### config.mk
export PLATFORM = asap7
export DESIGN_NAME = btb_param
export DESIGN_NICKNAME = d
export VERILOG_FILES = /design/src/rtl/btb_param.sv
export SDC_FILE = /design/constraint.sdc
export NUM_CORES = 1
export LEC_CHECK = 0
export BUFFER_PORTS_ARGS = -buffer_cell BUFx2_ASAP7_75t_R
export CORE_UTILIZATION = 60
export CORNER = BC
export CTS_CLUSTER_SIZE = 12
export DETAILED_ROUTE_END_ITERATION = 16
export PLACE_DENSITY = 0.86
export SLEW_MARGIN = 25
export SYNTH_ARGS = -nofsm -noshare
export SYNTH_HDL_FRONTEND = slang
export SYNTH_SLANG_ARGS = --single-unit
### constraint.sdc
# times in ps, capacitances in fF
create_clock -name clk -period 863 [get_ports clk]
set_clock_uncertainty 10 [all_clocks]
set_input_delay 43.15 -clock clk [delete_from_list [all_inputs] [get_ports clk]]
set_output_delay 43.15 -clock clk [all_outputs]
set_load 1 [all_outputs]
### src/rtl/btb_param.sv
// btb_param: direct-mapped branch target buffer with per-entry 2-bit
// hysteresis counters, a global enable, single-cycle flush and saturating
// statistics counters. Lookup is combinational; updates land on posedge.
module btb_param #(
    parameter int          ADDR_W   = 16,
    parameter int          IDX_W    = 4,
    parameter logic [1:0]  CNT_INIT = 2'b01,
    parameter int          STAT_W   = 16
) (
    input  logic              clk,
    input  logic              rst_n,
    input  logic              en,
    input  logic              fetch_valid,
    input  logic [ADDR_W-1:0] fetch_pc,
    output logic              pred_hit,
    output logic              pred_taken,
    output logic [ADDR_W-1:0] pred_target,
    input  logic              upd_valid,
    input  logic [ADDR_W-1:0] upd_pc,
    input  logic              upd_taken,
    input  logic [ADDR_W-1:0] upd_target,
    input  logic              upd_mispredict,
    input  logic              flush,
    input  logic              stat_clr,
    output logic [STAT_W-1:0] stat_lookups,
    output logic [STAT_W-1:0] stat_hits,
    output logic [STAT_W-1:0] stat_mispredicts
);

    localparam int ENTRIES = 2 ** IDX_W;
    localparam int TAG_W   = ADDR_W - IDX_W;

    // Table storage, one slot per index.
    logic              valid_q  [ENTRIES];
    logic [TAG_W-1:0]  tag_q    [ENTRIES];
    logic [ADDR_W-1:0] target_q [ENTRIES];
    logic [1:0]        cnt_q    [ENTRIES];

    logic [STAT_W-1:0] lookups_q, lookups_d;
    logic [STAT_W-1:0] hits_q, hits_d;
    logic [STAT_W-1:0] mispredicts_q, mispredicts_d;

    // Fetch-side decode.
    logic [IDX_W-1:0] f_idx;
    logic [TAG_W-1:0] f_tag;
    logic             f_hit;

    // Update-side decode and the next value of the addressed entry.
    logic [IDX_W-1:0]  u_idx;
    logic [TAG_W-1:0]  u_tag;
    logic              u_hit;
    logic              u_we;
    logic              entry_valid_d;
    logic [TAG_W-1:0]  entry_tag_d;
    logic [ADDR_W-1:0] entry_target_d;
    logic [1:0]        entry_cnt_d;

    assign f_idx = fetch_pc[IDX_W-1:0];
    assign f_tag = fetch_pc[ADDR_W-1:IDX_W];
    assign u_idx = upd_pc[IDX_W-1:0];
    assign u_tag = upd_pc[ADDR_W-1:IDX_W];

    // Combinational lookup from the flop table; sees pre-update contents.
    always_comb begin
        f_hit       = valid_q[f_idx] && (tag_q[f_idx] == f_tag);
        pred_hit    = en && fetch_valid && f_hit;
        pred_taken  = pred_hit && cnt_q[f_idx][1];
        pred_target = pred_hit ? target_q[f_idx] : '0;
    end

    // Next state of the entry addressed by the update port. Not-taken misses
    // leave the entry alone, so the write enable excludes them.
    always_comb begin
        u_hit          = valid_q[u_idx] && (tag_q[u_idx] == u_tag);
        u_we           = en && upd_valid && !flush && (u_hit || upd_taken);
        entry_valid_d  = valid_q[u_idx];
        entry_tag_d    = tag_q[u_idx];
        entry_target_d = target_q[u_idx];
        entry_cnt_d    = cnt_q[u_idx];
        if (u_hit) begin
            if (upd_taken) begin
                entry_cnt_d    = (cnt_q[u_idx] == 2'b11) ? 2'b11 : cnt_q[u_idx] + 2'b01;
                entry_target_d = upd_target;
            end else begin
                entry_cnt_d    = (cnt_q[u_idx] == 2'b00) ? 2'b00 : cnt_q[u_idx] - 2'b01;
            end
        end else if (upd_taken) begin
            entry_valid_d  = 1'b1;
            entry_tag_d    = u_tag;
            entry_target_d = upd_target;
            entry_cnt_d    = 2'b10;
        end
    end

    // Table state: flush wins over a same-cycle update. Flush is an explicit
    // invalidate and acts even while prediction is disabled.
    always_ff @(posedge clk or negedge rst_n) begin
        if (!rst_n) begin
            for (int i = 0; i < ENTRIES; i++) begin
                valid_q[i]  <= 1'b0;
                tag_q[i]    <= '0;
                target_q[i] <= '0;
                cnt_q[i]    <= CNT_INIT;
            end
        end else if (flush) begin
            for (int i = 0; i < ENTRIES; i++) begin
                valid_q[i] <= 1'b0;
                cnt_q[i]   <= CNT_INIT;
            end
        end else if (u_we) begin
            valid_q[u_idx]  <= entry_valid_d;
            tag_q[u_idx]    <= entry_tag_d;
            target_q[u_idx] <= entry_target_d;
            cnt_q[u_idx]    <= entry_cnt_d;
        end
    end

    // Saturating statistics next-state; clear beats any increment.
    always_comb begin
        lookups_d     = lookups_q;
        hits_d        = hits_q;
        mispredicts_d = mispredicts_q;
        if (stat_clr) begin
            lookups_d     = '0;
            hits_d        = '0;
            mispredicts_d = '0;
        end else if (en) begin
            if (fetch_valid && (lookups_q != '1))
                lookups_d = lookups_q + 1'b1;
            if (pred_hit && (hits_q != '1))
                hits_d = hits_q + 1'b1;
            if (upd_valid && upd_mispredict && (mispredicts_q != '1))
                mispredicts_d = mispredicts_q + 1'b1;
        end
    end

    // Statistics registers.
    always_ff @(posedge clk or negedge rst_n) begin
        if (!rst_n) begin
            lookups_q     <= '0;
            hits_q        <= '0;
            mispredicts_q <= '0;
        end else begin
            lookups_q     <= lookups_d;
            hits_q        <= hits_d;
            mispredicts_q <= mispredicts_d;
        end
    end

    assign stat_lookups     = lookups_q;
    assign stat_hits        = hits_q;
    assign stat_mispredicts = mispredicts_q;

endmodule

== After elaboration in Yosys (flattened, before gate mapping) ==
Index checks and enable logic that the tools add are counted.

* Reduce and logical (&&, ||, !) cells: 25
* Equal/unequal tests: 6
* $lt $le $gt $ge: 3
* Bitwise gates (word level): 3
* Muxes and demuxes: 60
* Add/subtract/negate cells: 5

{| class="wikitable"
|+ Operator list
! operator !! count
|-
| $mux 16 || 18
|-
| $bwmux 256 || 1
|-
| $bwmux 192 || 1
|-
| $bmux 16 s4 || 2
|-
| $bmux 12 s4 || 2
|-
| $mux 12 || 7
|-
| $demux 16 s4 || 1
|-
| $mux 32 || 2
|-
| $add 16x1->16 const B || 3
|-
| $demux 12 s4 || 1
|-
| $ne 16x16->1 const B || 3
|-
| $bwmux 32 || 1
|-
| $eq 12x12->1 || 2
|-
| $mux 2 || 10
|-
| $bmux 2 s4 || 2
|-
| $bwmux 16 || 1
|-
| $logic_and 1x1->1 || 13
|-
| $ge 5x5->1 const B || 2
|-
| $not 4->5 || 2
|-
| $reduce_bool 2->1 || 5
|-
| $bmux 1 s4 || 2
|-
| $demux 2 s4 || 1
|-
| $reduce_and 2->1 || 4
|-
| $mux 1 || 7
|-
| 9 further kinds || 9
|}

* Register bits after elaboration: 544
* Input bits: 57
* Output and inout bits: 66

== Logic depth before layout (Yosys ltp) ==
Gate-level depths: netlist of run 1.

* Depth in word-level cells: 11
* Gate-level depth with buffers: 16
* Gate-level depth less buffers: 10

== Worst setup path after synthesis of run 1 ==
No wires, ideal clock.

* Path type: in2reg
* Start point: in upd_pc[2]
* End point: reg tag_q[6] (netlist name)
* Arrival time: 345.3 ps
* Setup slack: 493.0 ps
* Cell stages on the path: 15
* Required time: 838.3 ps
* Path through: BUFx2 -> NOR2x1 -> OA211x2 -> AO21x1 -> OA211x2 -> OR4x1 -> OR4x1 -> OR4x1 -> BUFx3 -> BUFx6f -> AO21x1 -> BUFx3 -> BUFx6f -> NAND2x1 -> OA21x2

* Longest elaborated chain between the ends: 9

{| class="wikitable"
|+ RTL lines
! element !! RTL line !! text
|-
| start, declared || 19 || <nowiki>input logic [ADDR_W-1:0] upd_pc,</nowiki>
|-
| $not 4->5 (not written as such) * || 74, 77, 112 ||
|-
| $bmux 12 s4 || 74, 77 ||
|-
| $mux 12 (not written as such) (2 in series) || 74, 77 ||
|-
| $eq 12x12->1 || 74 || <nowiki>u_hit = valid_q[u_idx] && (tag_q[u_idx] == u_tag);</nowiki>
|-
| $logic_and 1x1->1 || 74 ||
|-
| $logic_or 1x1->1 || 75 || <nowiki>u_we = en && upd_valid && !flush && (u_hit || upd_taken);</nowiki>
|-
| $logic_and 1x1->1 || 75 ||
|-
| $reduce_and 2->1 (no source line) || -- ||
|-
| end signal, assigned by index || 112 || <nowiki>tag_q[u_idx] <= entry_tag_d;</nowiki>
|-
| end, declared || 35 || <nowiki>logic [TAG_W-1:0] tag_q [ENTRIES];</nowiki>
|}

Every way passes the cells marked *; elsewhere a longest branch is shown, timed or not. The select of a mux whose other input is x is not followed.
A chain may end at the register's enable or synchronous reset.

== Worst setup path after layout of run 1 ==
* Start point: in upd_pc[0]
* End point: reg tag_q[146] (netlist name)

Same word-level chain as after synthesis.

==> run_results.csv, run 1 <==
group,metric,value,unit
sta,finalCritPeriodShare,69.8,%
setup_path,arrival,651,ps
cts,cts_max_level,2,
power_and_ir_drop,vdd_drop_max,2.64,mV
sta,rsz0062_at_grt,"no",
min_path,hold_class,"primary input to asynchronous set/reset pin",
power_and_ir_drop,p_switching,713,uW
setup_path,slowest_delay,84,ps
final_layout,stdcell_count,4660,
sta,max_freq,1660,MHz
detailed_routing,m4WireLength,2300,um
yosys,synth_ff_type,"DFFASRHQNx1",
sta,tightest_slew,270,ps
setup_path,cp.required,912,ps
yosys,synth_top_area_cell,"DFFASRHQNx1",
yosys,synth.most_common_cell,"NAND2x1",
sta,final.min_clock_period,602,ps
power_and_ir_drop,p_comb_share,21.6,%
grt,first_global_vias,34273,
detailed_routing,firstDrtPassIters,5,
yosys,synthTopCellsByCount,"NAND2x1 (897), OA21x2 (581), DFFASRHQNx1 (544)",
power_and_ir_drop,p_clk_share,38.2,%
final_layout,diodes,0,
power_and_ir_drop,seq_power_share,40.2,%
sta,final_max_slew_viol_count,0,
yosys,synth-warning-count,1,
cts,tritoncts,"done",
placed_design,portBuffers,122,
grt,globalRouteOverflowTotal,0,
yosys,postSynthAreaPerCell,0.132,sq um
final_layout,design_area,562,sq um
detailed_routing,first_iter_violations,1265,
cts,clock_latency,82,ps
yosys,synth_seq_cells,544,
die,io_pins,123,
power_and_ir_drop,cellPowerDensity,4240,mW/mm^2
setup_path,critPathMaxFanout,56,
setup_path,criticalPathCategory,"primary input to flop",
detailed_routing,drc,0,
die,core_area,868,sq um
setup_path,slowest_stage,"INVx2",
setup_path,path_cells,"BUFx2 -> INVx2 -> OA211x2 -> OA211x2 -> OR4x1 -> AO31x2 -> OR4x1 -> OR4x1 -> AO21x2 -> BUFx3 -> NAND2x1 -> OA21x2",
die,fp.dieH,31.5,um
cts,cts_sinks,544,
detailed_routing,wl_m3,6570,um
yosys,yosysSeqAreaShare,39.4,%
yosys,netlist_area,524,sq um
grt,track_usage,15.0,%
detailed_routing,wl_per_cell,2.77,um
detailed_routing,via_per_inst,8.53,
cts,numCtsBuffers,51,
grt,grt_max_degree,152,
sta,slew_headroom,15.6,%
sta,final.setup.tns,0,ps
detailed_routing,ant_nets,0,
power_and_ir_drop,switching_share,29.9,%
power_and_ir_drop,leakagePower,0.339,uW
power_and_ir_drop,cellInternalPower,1670,uW
grt,grt_pass1_wl,19200,um
detailed_routing,vias,39769,
final_layout,syn_to_final_growth,7.22,%
setup_path,start_kind,"primary input",
sta,finalHoldViolations,0,
placed_design,placed_area,538,sq um
setup_path,crit_top_cell,"OR4x1",
yosys,synth_cell_types,39,
yosys,ys_top_cells_by_area,"DFFASRHQNx1 (39%), NAND2x1 (15%), OA21x2 (11%)",
cts,cts_resized,0,
yosys,netlist_instances,3954,
cts,cts_setup_buffers,0,
run_status,run_status,"finished clean",
die,rows,109,
detailed_routing,m2Wirelength,3670,um
yosys,async_flop_share,100,%
cts,root_buffer,"BUFx8",
run,cap_violations,0,
die,die_width,31.5,um
cts,clk_path_buf_depth,3,
setup_path,critPathCaptureType,"flop",
final_layout,drive_above_1_share,31.9,%
detailed_routing,wl,12900,um
die,die_area,995,sq um
yosys,synth_top_area_share,39.4,%
sta,setup_violations,0,
final_layout,nets,4442,
placed_design,place_hpwl,7750,um
placed_design,gp_congestion,0.594,
placed_design,dp.cells,4570,
cts,path_clk_slew,10,ps
die,start_util,60.4,%
## area by class of cell
cell class	count	area [sq um]
multi-input combinational	2710	270
fill	4273	306
tie	544	23.8
clock buffer	52	16.0
clock inverter	3	0.846
sequential	544	206
tap	273	7.96
timing repair buffer	195	22.2
inverter	339	14.9
## stage by stage
step	util (%)	power (uW)	hold WS, ps	setup WS (ps)
global route	64.7	2430	2.05	267
CTS	64.0	2370	0.190	269
global placement	61.6	1470	28.1	206
finish	64.7	2380	1.35	261
floorplan	-	1400	7.36	493
detailed placement	61.9	1470	28.3	207
## cell families (layout without fill, tap and decap cells)
kind of cell / after synthesis / in the layout / share of synthesized area, %
compound gates: 1338 / 1338 / 27.7
other cells: 1 / 544 / 0.00835
buf+inv: 699 / 589 / 9.16
xor+xnor: 19 / 19 / 0.582
flops: 544 / 544 / 39.4
fa+ha+maj: 1 / 1 / 0.0251
simple gates: 1352 / 1352 / 23.1
## layout by cell type (no fill, tap or decap), drive strengths merged, types with 5 or more instances in the layout
cell type and n:
OR3 162, OA21 581, XNOR2 18, AO21 168
AOI211 12, AOI21 23, INV 340, OAI21 53
AO32 17, OAI22 8, DFFASRHQN 544, BUF 247
NOR2 87, TIEHI 544, NAND3 17, OR5 5
OA211 458, OR4 45, AND3 65, AND2 25
OR2 30, NAND2 898, NOR3 10, OA33 5
AND4 6
## worst max-delay path: cells and delay by family
| kind | cells | cell delay, ps |
|---|---|---|
| AO/OA/AOI/OAI | 5 | 213 |
| buffers and inverters | 3 | 185 |
| AND/OR/NAND/NOR | 4 | 142 |
## repair_timing
item | in CTS | in global routing
hold buffers | 14 | 1
endpoints found under the hold margin | 127 | 26
setup endpoints to repair | 0 | 0
## routing by layer
layer | global-route usage (%) | up-vias | part of all wire, %
M5 | 2.65 | 10 | 2.8
M1 | - | 13743 | -
M2 | 35.0 | 21495 | 28
M3 | 32.2 | 4136 | 51
M4 | 3.61 | 385 | 18
M7 | 0 | - | 0
M6 | 0 | 0 | 0.093
## path summary, 6_finish.rpt
kind                                 to  depth (start not counted)            from  slack [ps]
max                          tag_q[146]                         12       upd_pc[0]         261
min                           tag_q[53]                          5           rst_n           1
max reg2reg                  tag_q[146]                         11      tag_q[105]         366
min reg2reg                 valid_q[15]                          1     valid_q[15]          28
max in group asynchronous     cnt_q[16]                          6           rst_n         660
min in group clk           target_q[93]                          3  upd_target[13]           4
## sequential cells by signal (all words and copies together), names as in the netlist
signal	flops
cnt_q	32
stat_hits	16
stat_lookups	16
stat_mispredicts	16
tag_q	192
target_q	256
valid_q	16
## power by group through the flow
stage          combinational (uW)  clock [uW]  sequential (uW)
6_report                      515         910              958
5_1_grt                       531         941              960
3_5_place_dp                  499           0              972
3_3_place_gp                  493           0              972
4_1_cts                       502         907              957
2_1_floorplan                 437           0              963
Power figures use the tool's default switching activity.
==> inputs of run 2 (changes only) <==
--- a/config.mk
+++ b/config.mk
@@ -5,6 +5,7 @@
 export SDC_FILE = /design/constraint.sdc
 export NUM_CORES = 1
 export LEC_CHECK = 0
+export ABC_AREA = 1
 export BUFFER_PORTS_ARGS = -buffer_cell BUFx2_ASAP7_75t_R
 export CORE_UTILIZATION = 60
 export CORNER = BC
==> constraint.sdc (replaced) <==
# times in ps, capacitances in fF
create_clock -name clk -period 555 [get_ports clk]
set_clock_uncertainty 10 [all_clocks]
set_input_delay 27.75 -clock clk [delete_from_list [all_inputs] [get_ports clk]]
set_output_delay 27.75 -clock clk [all_outputs]
set_load 1 [all_outputs]
==> run_results.csv, run 2 <==
group,metric,value,unit
final_layout,design_area,598,sq um
detailed_routing,first_iter_violations,991,
detailed_routing,firstDrtPassIters,6,
final_layout,final_common_cell,"NAND2x1",
die,rows,112,
detailed_routing,m2Wirelength,3910,um
yosys,async_flop_share,100,%
yosys,synthAdderAreaFrac,0,%
placed_design,placed_area,575,sq um
detailed_routing,ant_nets,0,
setup_path,critPathCaptureType,"output port",
grt,track_usage,15.6,%
final_layout,drive_above_1_share,12.2,%
sta,slew_headroom,22.6,%
yosys,postSynthAreaPerCell,0.133,sq um
yosys,synth-warning-count,1,
yosys,synth_comb_area_leader,"compound AO/OA/AOI/OAI gates",
yosys,ys_top_cells_by_area,"DFFASRHQNx1 (37%), OAI21x1 (13%), NAND2x1 (10%)",
setup_path,cp.required,517,ps
detailed_routing,drc,0,
sta,max_freq,2160,MHz
detailed_routing,wl_m3,6960,um
setup_path,start_kind,"primary input",
sta,rsz0062_at_grt,"no",
cts,tritoncts,"done",
final_layout,nets,4803,
sta,finalCritPeriodShare,83.4,%
grt,grt_max_degree,109,
final_layout,final_util,65.1,%
yosys,yosysSeqAreaShare,37.1,%
cts,cts_max_level,2,
final_layout,largest_reg_flops,256,
yosys,netlist_instances,4186,
grt,first_global_vias,36698,
setup_path,critPathMaxFanout,60,
detailed_routing,wl,13700,um
setup_path,criticalPathCategory,"primary input to output port",
sta,final.setup.tns,0,ps
yosys,synth_ff_type,"DFFASRHQNx1",
sta,setup_violations,0,
placed_design,place_hpwl,8800,um
final_layout,final_cell_mix,"NAND2x1 (651), OAI21x1 (643), DFFASRHQNx1 (544), TIEHIx1 (544), AO21x1 (526)",
min_path,hold_class,"primary input to asynchronous set/reset pin",
sta,tightest_slew,248,ps
yosys,synth-xor-area-share,0.637,%
final_layout,largest-register,"target_q",
cts,cts_sinks,544,
sta,final_max_slew_viol_count,0,
run_status,run_status,"finished clean",
die,die_area,0.00105,sq mm
sta,final.min_clock_period,463,ps
yosys,synth_seq_cells,544,
yosys,synth_top_area_share,37.1,%
yosys,netlist_area,556,sq um
power_and_ir_drop,vdd_drop_max,4.36,mV
yosys,synthTopCellsByCount,"NAND2x1 (652), OAI21x1 (643), DFFASRHQNx1 (544)",
die,die_width,32.4,um
die,fp.dieH,32.4,um
sta,finalHoldViolations,0,
detailed_routing,via_per_inst,8.24,
die,io_pins,123,
final_layout,diodes,0,
detailed_routing,wl_per_cell,2.72,um
run,cap_violations,0,
yosys,synth_compound_area_share,32.2,%
cts,numCtsBuffers,51,
cts,clk_path_buf_depth,3,
yosys,synth.most_common_cell,"NAND2x1",
placed_design,gp_congestion,0.594,
grt,globalRouteOverflowTotal,0,
final_layout,reg.largest.list,"target_q: 256 flops, tag_q: 192 flops, cnt_q: 32 flops",
die,core_area,919,sq um
power_and_ir_drop,cellPowerDensity,6830,mW/mm^2
detailed_routing,vias,41436,
cts,cts_setup_buffers,0,
power_and_ir_drop,leakagePower,0.318,uW
placed_design,dpl_worst_slack,50.3,ps
yosys,synth_top_area_cell,"DFFASRHQNx1",
grt,grt_pass1_wl,20700,um
yosys,synth_cell_types,38,
sta,timing.final.ws_setup,92.1,ps
sta,whs,4.79,ps
cts,path_clk_slew,10,ps
detailed_routing,m4WireLength,2500,um
cts,root_buffer,"BUFx8",
placed_design,portBuffers,122,
die,start_util,60.5,%
final_layout,syn_to_final_growth,7.68,%
setup_path,arrival,425,ps
cts,clock_latency,84,ps
yosys,yosys.area_share.simple,21.1,%
==> run 2: critical path, cell delays in order <==
cell,delay (ps)
BUFx4,32
INVx3,56
BUFx6f,40
AO21x1,24
AO21x1,17
NAND2x1,12
AOI21x1,10
NOR2x1,20
XNOR2x2,32
NAND2x1,9
NOR2x1,10
NAND2x1,15
NOR2x1,36
OA21x2,30
BUFx2,15
==> run 2: through the flow <==
step | std cells | total power [uW]
4_1_cts | 5027 | 4060
6_report | 5029 | 4090
3_3_place_gp | 4896 | 2620
2_1_floorplan | 4729 | 2500
3_5_place_dp | 4896 | 2640
5_1_grt | 5029 | 4180
==> run 2: layout make-up <==
class	instances	area, sq um
multi-input combinational	2934	300
clock inverter	4	1.81
tie	544	23.8
timing repair buffer	297	26.3
inverter	374	16.6
tap	281	8.19
clock buffer	51	15.6
sequential	544	206
fill	4625	321
==> run 2: cells by family (layout without fill, tap and decap cells) <==
logic type,Yosys count,in the layout
other cells,1,544
simple gates,1276,1276
buf+inv,707,726
xor+xnor,22,22
flops,544,544
compound gates,1636,1636
==> run 2: where the power goes <==
group	total (uW)	internal [uW]	leakage (uW)	switching [uW]
combinational	936	372	0.235	564
clock	1440	827	0.0167	610
sequential	1710	1500	0.0670	216
total	4090	2700	0.318	1390
==> run 2: worst paths after layout <==
path | start | endpoint | slack [ps] | cells after the start
setup / recovery | fetch_pc[0] | pred_target[2] | 92 | 15
hold / removal | rst_n | target_q[125] | 5 | 6
setup reg to reg | tag_q[64] | tag_q[127] | 123 | 16
hold reg to reg | stat_lookups[5] | stat_lookups[5] | 29 | 1
max in group asynchronous | rst_n | cnt_q[30] | 399 | 7
min in group clk | flush | valid_q[14] | 6 | 6
==> run 2: routing by layer <==
| layer | track usage, % | share of wire, % | vias to the layer above |
|---|---|---|---|
| M7 | 0.0372 | 0.022 | - |
| M6 | 0.0593 | 0.18 | 2 |
| M5 | 2.18 | 2.1 | 19 |
| M4 | 4.34 | 18 | 299 |
| M3 | 33.2 | 51 | 3988 |
| M2 | 36.2 | 29 | 22739 |
| M1 | - | - | 14389 |
==> run 2: what timing repair did <==
action	in CTS	in global routing
hold buffers	76	0
setup endpoints to repair	0	0
endpoints found under the hold margin	270	0
==> inputs of run 3 (changes only) <==
==> constraint.sdc (replaced) <==
# times in ps, capacitances in fF
create_clock -name clk -period 460 [get_ports clk]
set_clock_uncertainty 10 [all_clocks]
set_input_delay 23 -clock clk [delete_from_list [all_inputs] [get_ports clk]]
set_output_delay 23 -clock clk [all_outputs]
set_load 1 [all_outputs]
==> run_results.csv, run 3 (synthesis gave the netlist of run 2 again) <==
group,metric,value,unit
cts,cts_resized,0,
sta,finalHoldViolations,0,
detailed_routing,ant_nets,0,
grt,globalRouteOverflowTotal,0,
min_path,holdPathEnd,"stat_hits[14]",
setup_path,reg2reg_to,"target_q[81]",
cts,tritoncts,"done",
sta,final_max_slew_viol_count,0,
setup_path,critPathCaptureType,"output port",
final_layout,largest_reg_flops,256,
power_and_ir_drop,vdd_drop_max,4.91,mV
run,cap_violations,0,
final_layout,largest-register,"target_q",
sta,finalCritPeriodShare,94.0,%
sta,whs,4.37,ps
sta,slew_headroom,29.9,%
final_layout,drive_above_1_share,13.6,%
final_layout,final_cell_mix,"NAND2x1 (651), OAI21x1 (643), DFFASRHQNx1 (544), TIEHIx1 (544), AO21x1 (526)",
die,io_pins,123,
cts,numCtsBuffers,51,
final_layout,stdcell_count,5105,
grt,track_usage,15.9,%
sta,timing.final.ws_setup,27.5,ps
placed_design,portBuffers,122,
setup_path,start_kind,"primary input",
cts,cts_sinks,544,
min_path,hold_path_depth,7,
final_layout,diodes,0,
power_and_ir_drop,cellPowerDensity,8190,mW/mm^2
placed_design,place_hpwl,9140,um
die,fp.dieH,32.4,um
final_layout,nets,4879,
detailed_routing,wl,14000,um
sta,tightest_slew,224,ps
setup_path,critPathMaxFanout,39,
placed_design,placed_area,580,sq um
detailed_routing,firstDrtPassIters,6,
die,die_width,32.4,um
min_path,hold_class,"primary input to flop",
die,rows,112,
grt,grt_max_degree,90,
setup_path,r2r_slack,54,ps
cts,clk_path_buf_depth,3,
cts,cts_setup_buffers,0,
final_layout,final_common_cell,"NAND2x1",
detailed_routing,via_per_inst,8.22,
placed_design,dp.cells,4944,
placed_design,dpl_worst_slack,19.7,ps
setup_path,arrival,399,ps
grt,first_global_vias,36873,
cts,cts_hold_buf,103,
sta,final.setup.tns,0,ps
detailed_routing,vias,41949,
grt,grt_pass1_wl,21000,um
placed_design,gp_congestion,0.600,
sta,setup_violations,0,
detailed_routing,first_iter_violations,1069,
setup_path,cp.required,427,ps
setup_path,criticalPathCategory,"primary input to output port",
sta,final.min_clock_period,432,ps
sta,max_freq,2310,MHz
power_and_ir_drop,leakagePower,0.326,uW
cts,cts_max_level,2,
sta,rsz0062_at_grt,"no",
cts,root_buffer,"BUFx8",
detailed_routing,drc,0,
min_path,min_from,"fetch_pc[15]",
die,die_area,0.00105,sq mm
cts,path_clk_slew,12,ps
final_layout,syn_to_final_growth,9.03,%
cts,clock_latency,82,ps
final_layout,reg.largest.list,"target_q: 256 flops, tag_q: 192 flops, cnt_q: 32 flops",
run_status,run_status,"finished clean",
detailed_routing,wl_per_cell,2.73,um
final_layout,design_area,606,sq um
setup_path,reg2reg_depth,16,
setup_path,r2r_start,"tag_q[40]",
die,core_area,919,sq um
die,start_util,60.5,%
run 3: cell types whose count changed in the layout (fill, tap and decap cells not counted), sizes merged:
| cell | delta |
|---|---|
| BUF | +76 |
run 3: how the worst max path moves through the flow:
stage	startpoint	cells past startpoint	slack, ps	endpoint
2_1_floorplan	stat_hits[0]	13	130	stat_hits[9]
3_3_place_gp	upd_pc[0]	18	22	target_q[83]
3_5_place_dp	upd_pc[0]	18	20	target_q[83]
4_1_cts	tag_q[56]	12	38	pred_target[2]
5_1_grt	fetch_pc[0]	16	19	pred_target[0]
6_report	fetch_pc[0]	16	28	pred_target[2]
run 3: layer usage:
layer  track usage [%]  vias up  routed length (um)
M1                   -    14541                   -
M2                37.4    22934                3980
M3                32.9     4125                6960
M4                5.25      321                2690
M5                2.23       22                 292
M6                   0        6                  19
M7               0.101        -                  13
run 3: critical path, stage by stage:
cell,delay (ps)
BUFx4,26
INVx3,39
BUFx6f,32
AO21x1,26
AO21x1,18
NAND2x1,17
NAND2x1,14
NAND3x1,24
NAND2x1,13
INVx1,10
NAND2x1,8
NOR2x1,9
NAND2x1,12
NOR2x1,42
OA21x2,29
BUFx2,15
run 3: final cells by class:
class	instances	area [sq um]
Timing Repair Buffer	373	33.8
Tap cell	281	8.19
Sequential cell	544	206
Tie cell	544	23.8
Multi-Input combinational cell	2934	300
Clock inverter	4	1.81
Inverter	374	16.6
Fill cell	4638	313
Clock buffer	51	15.6
run 3: report_power, final:
group	leakage, uW	total (uW)	internal (uW)	switching, uW
clock	0.0167	1740	999	738
sequential	0.0670	2070	1810	265
combinational	0.242	1150	463	688
total	0.326	4960	3270	1690
run 3: stage by stage:
stage	utilization (%)	total power (uW)
2_1_floorplan	-	3010
3_3_place_gp	63.1	3180
3_5_place_dp	63.1	3200
4_1_cts	65.8	4930
5_1_grt	65.9	5070
6_report	65.9	4960
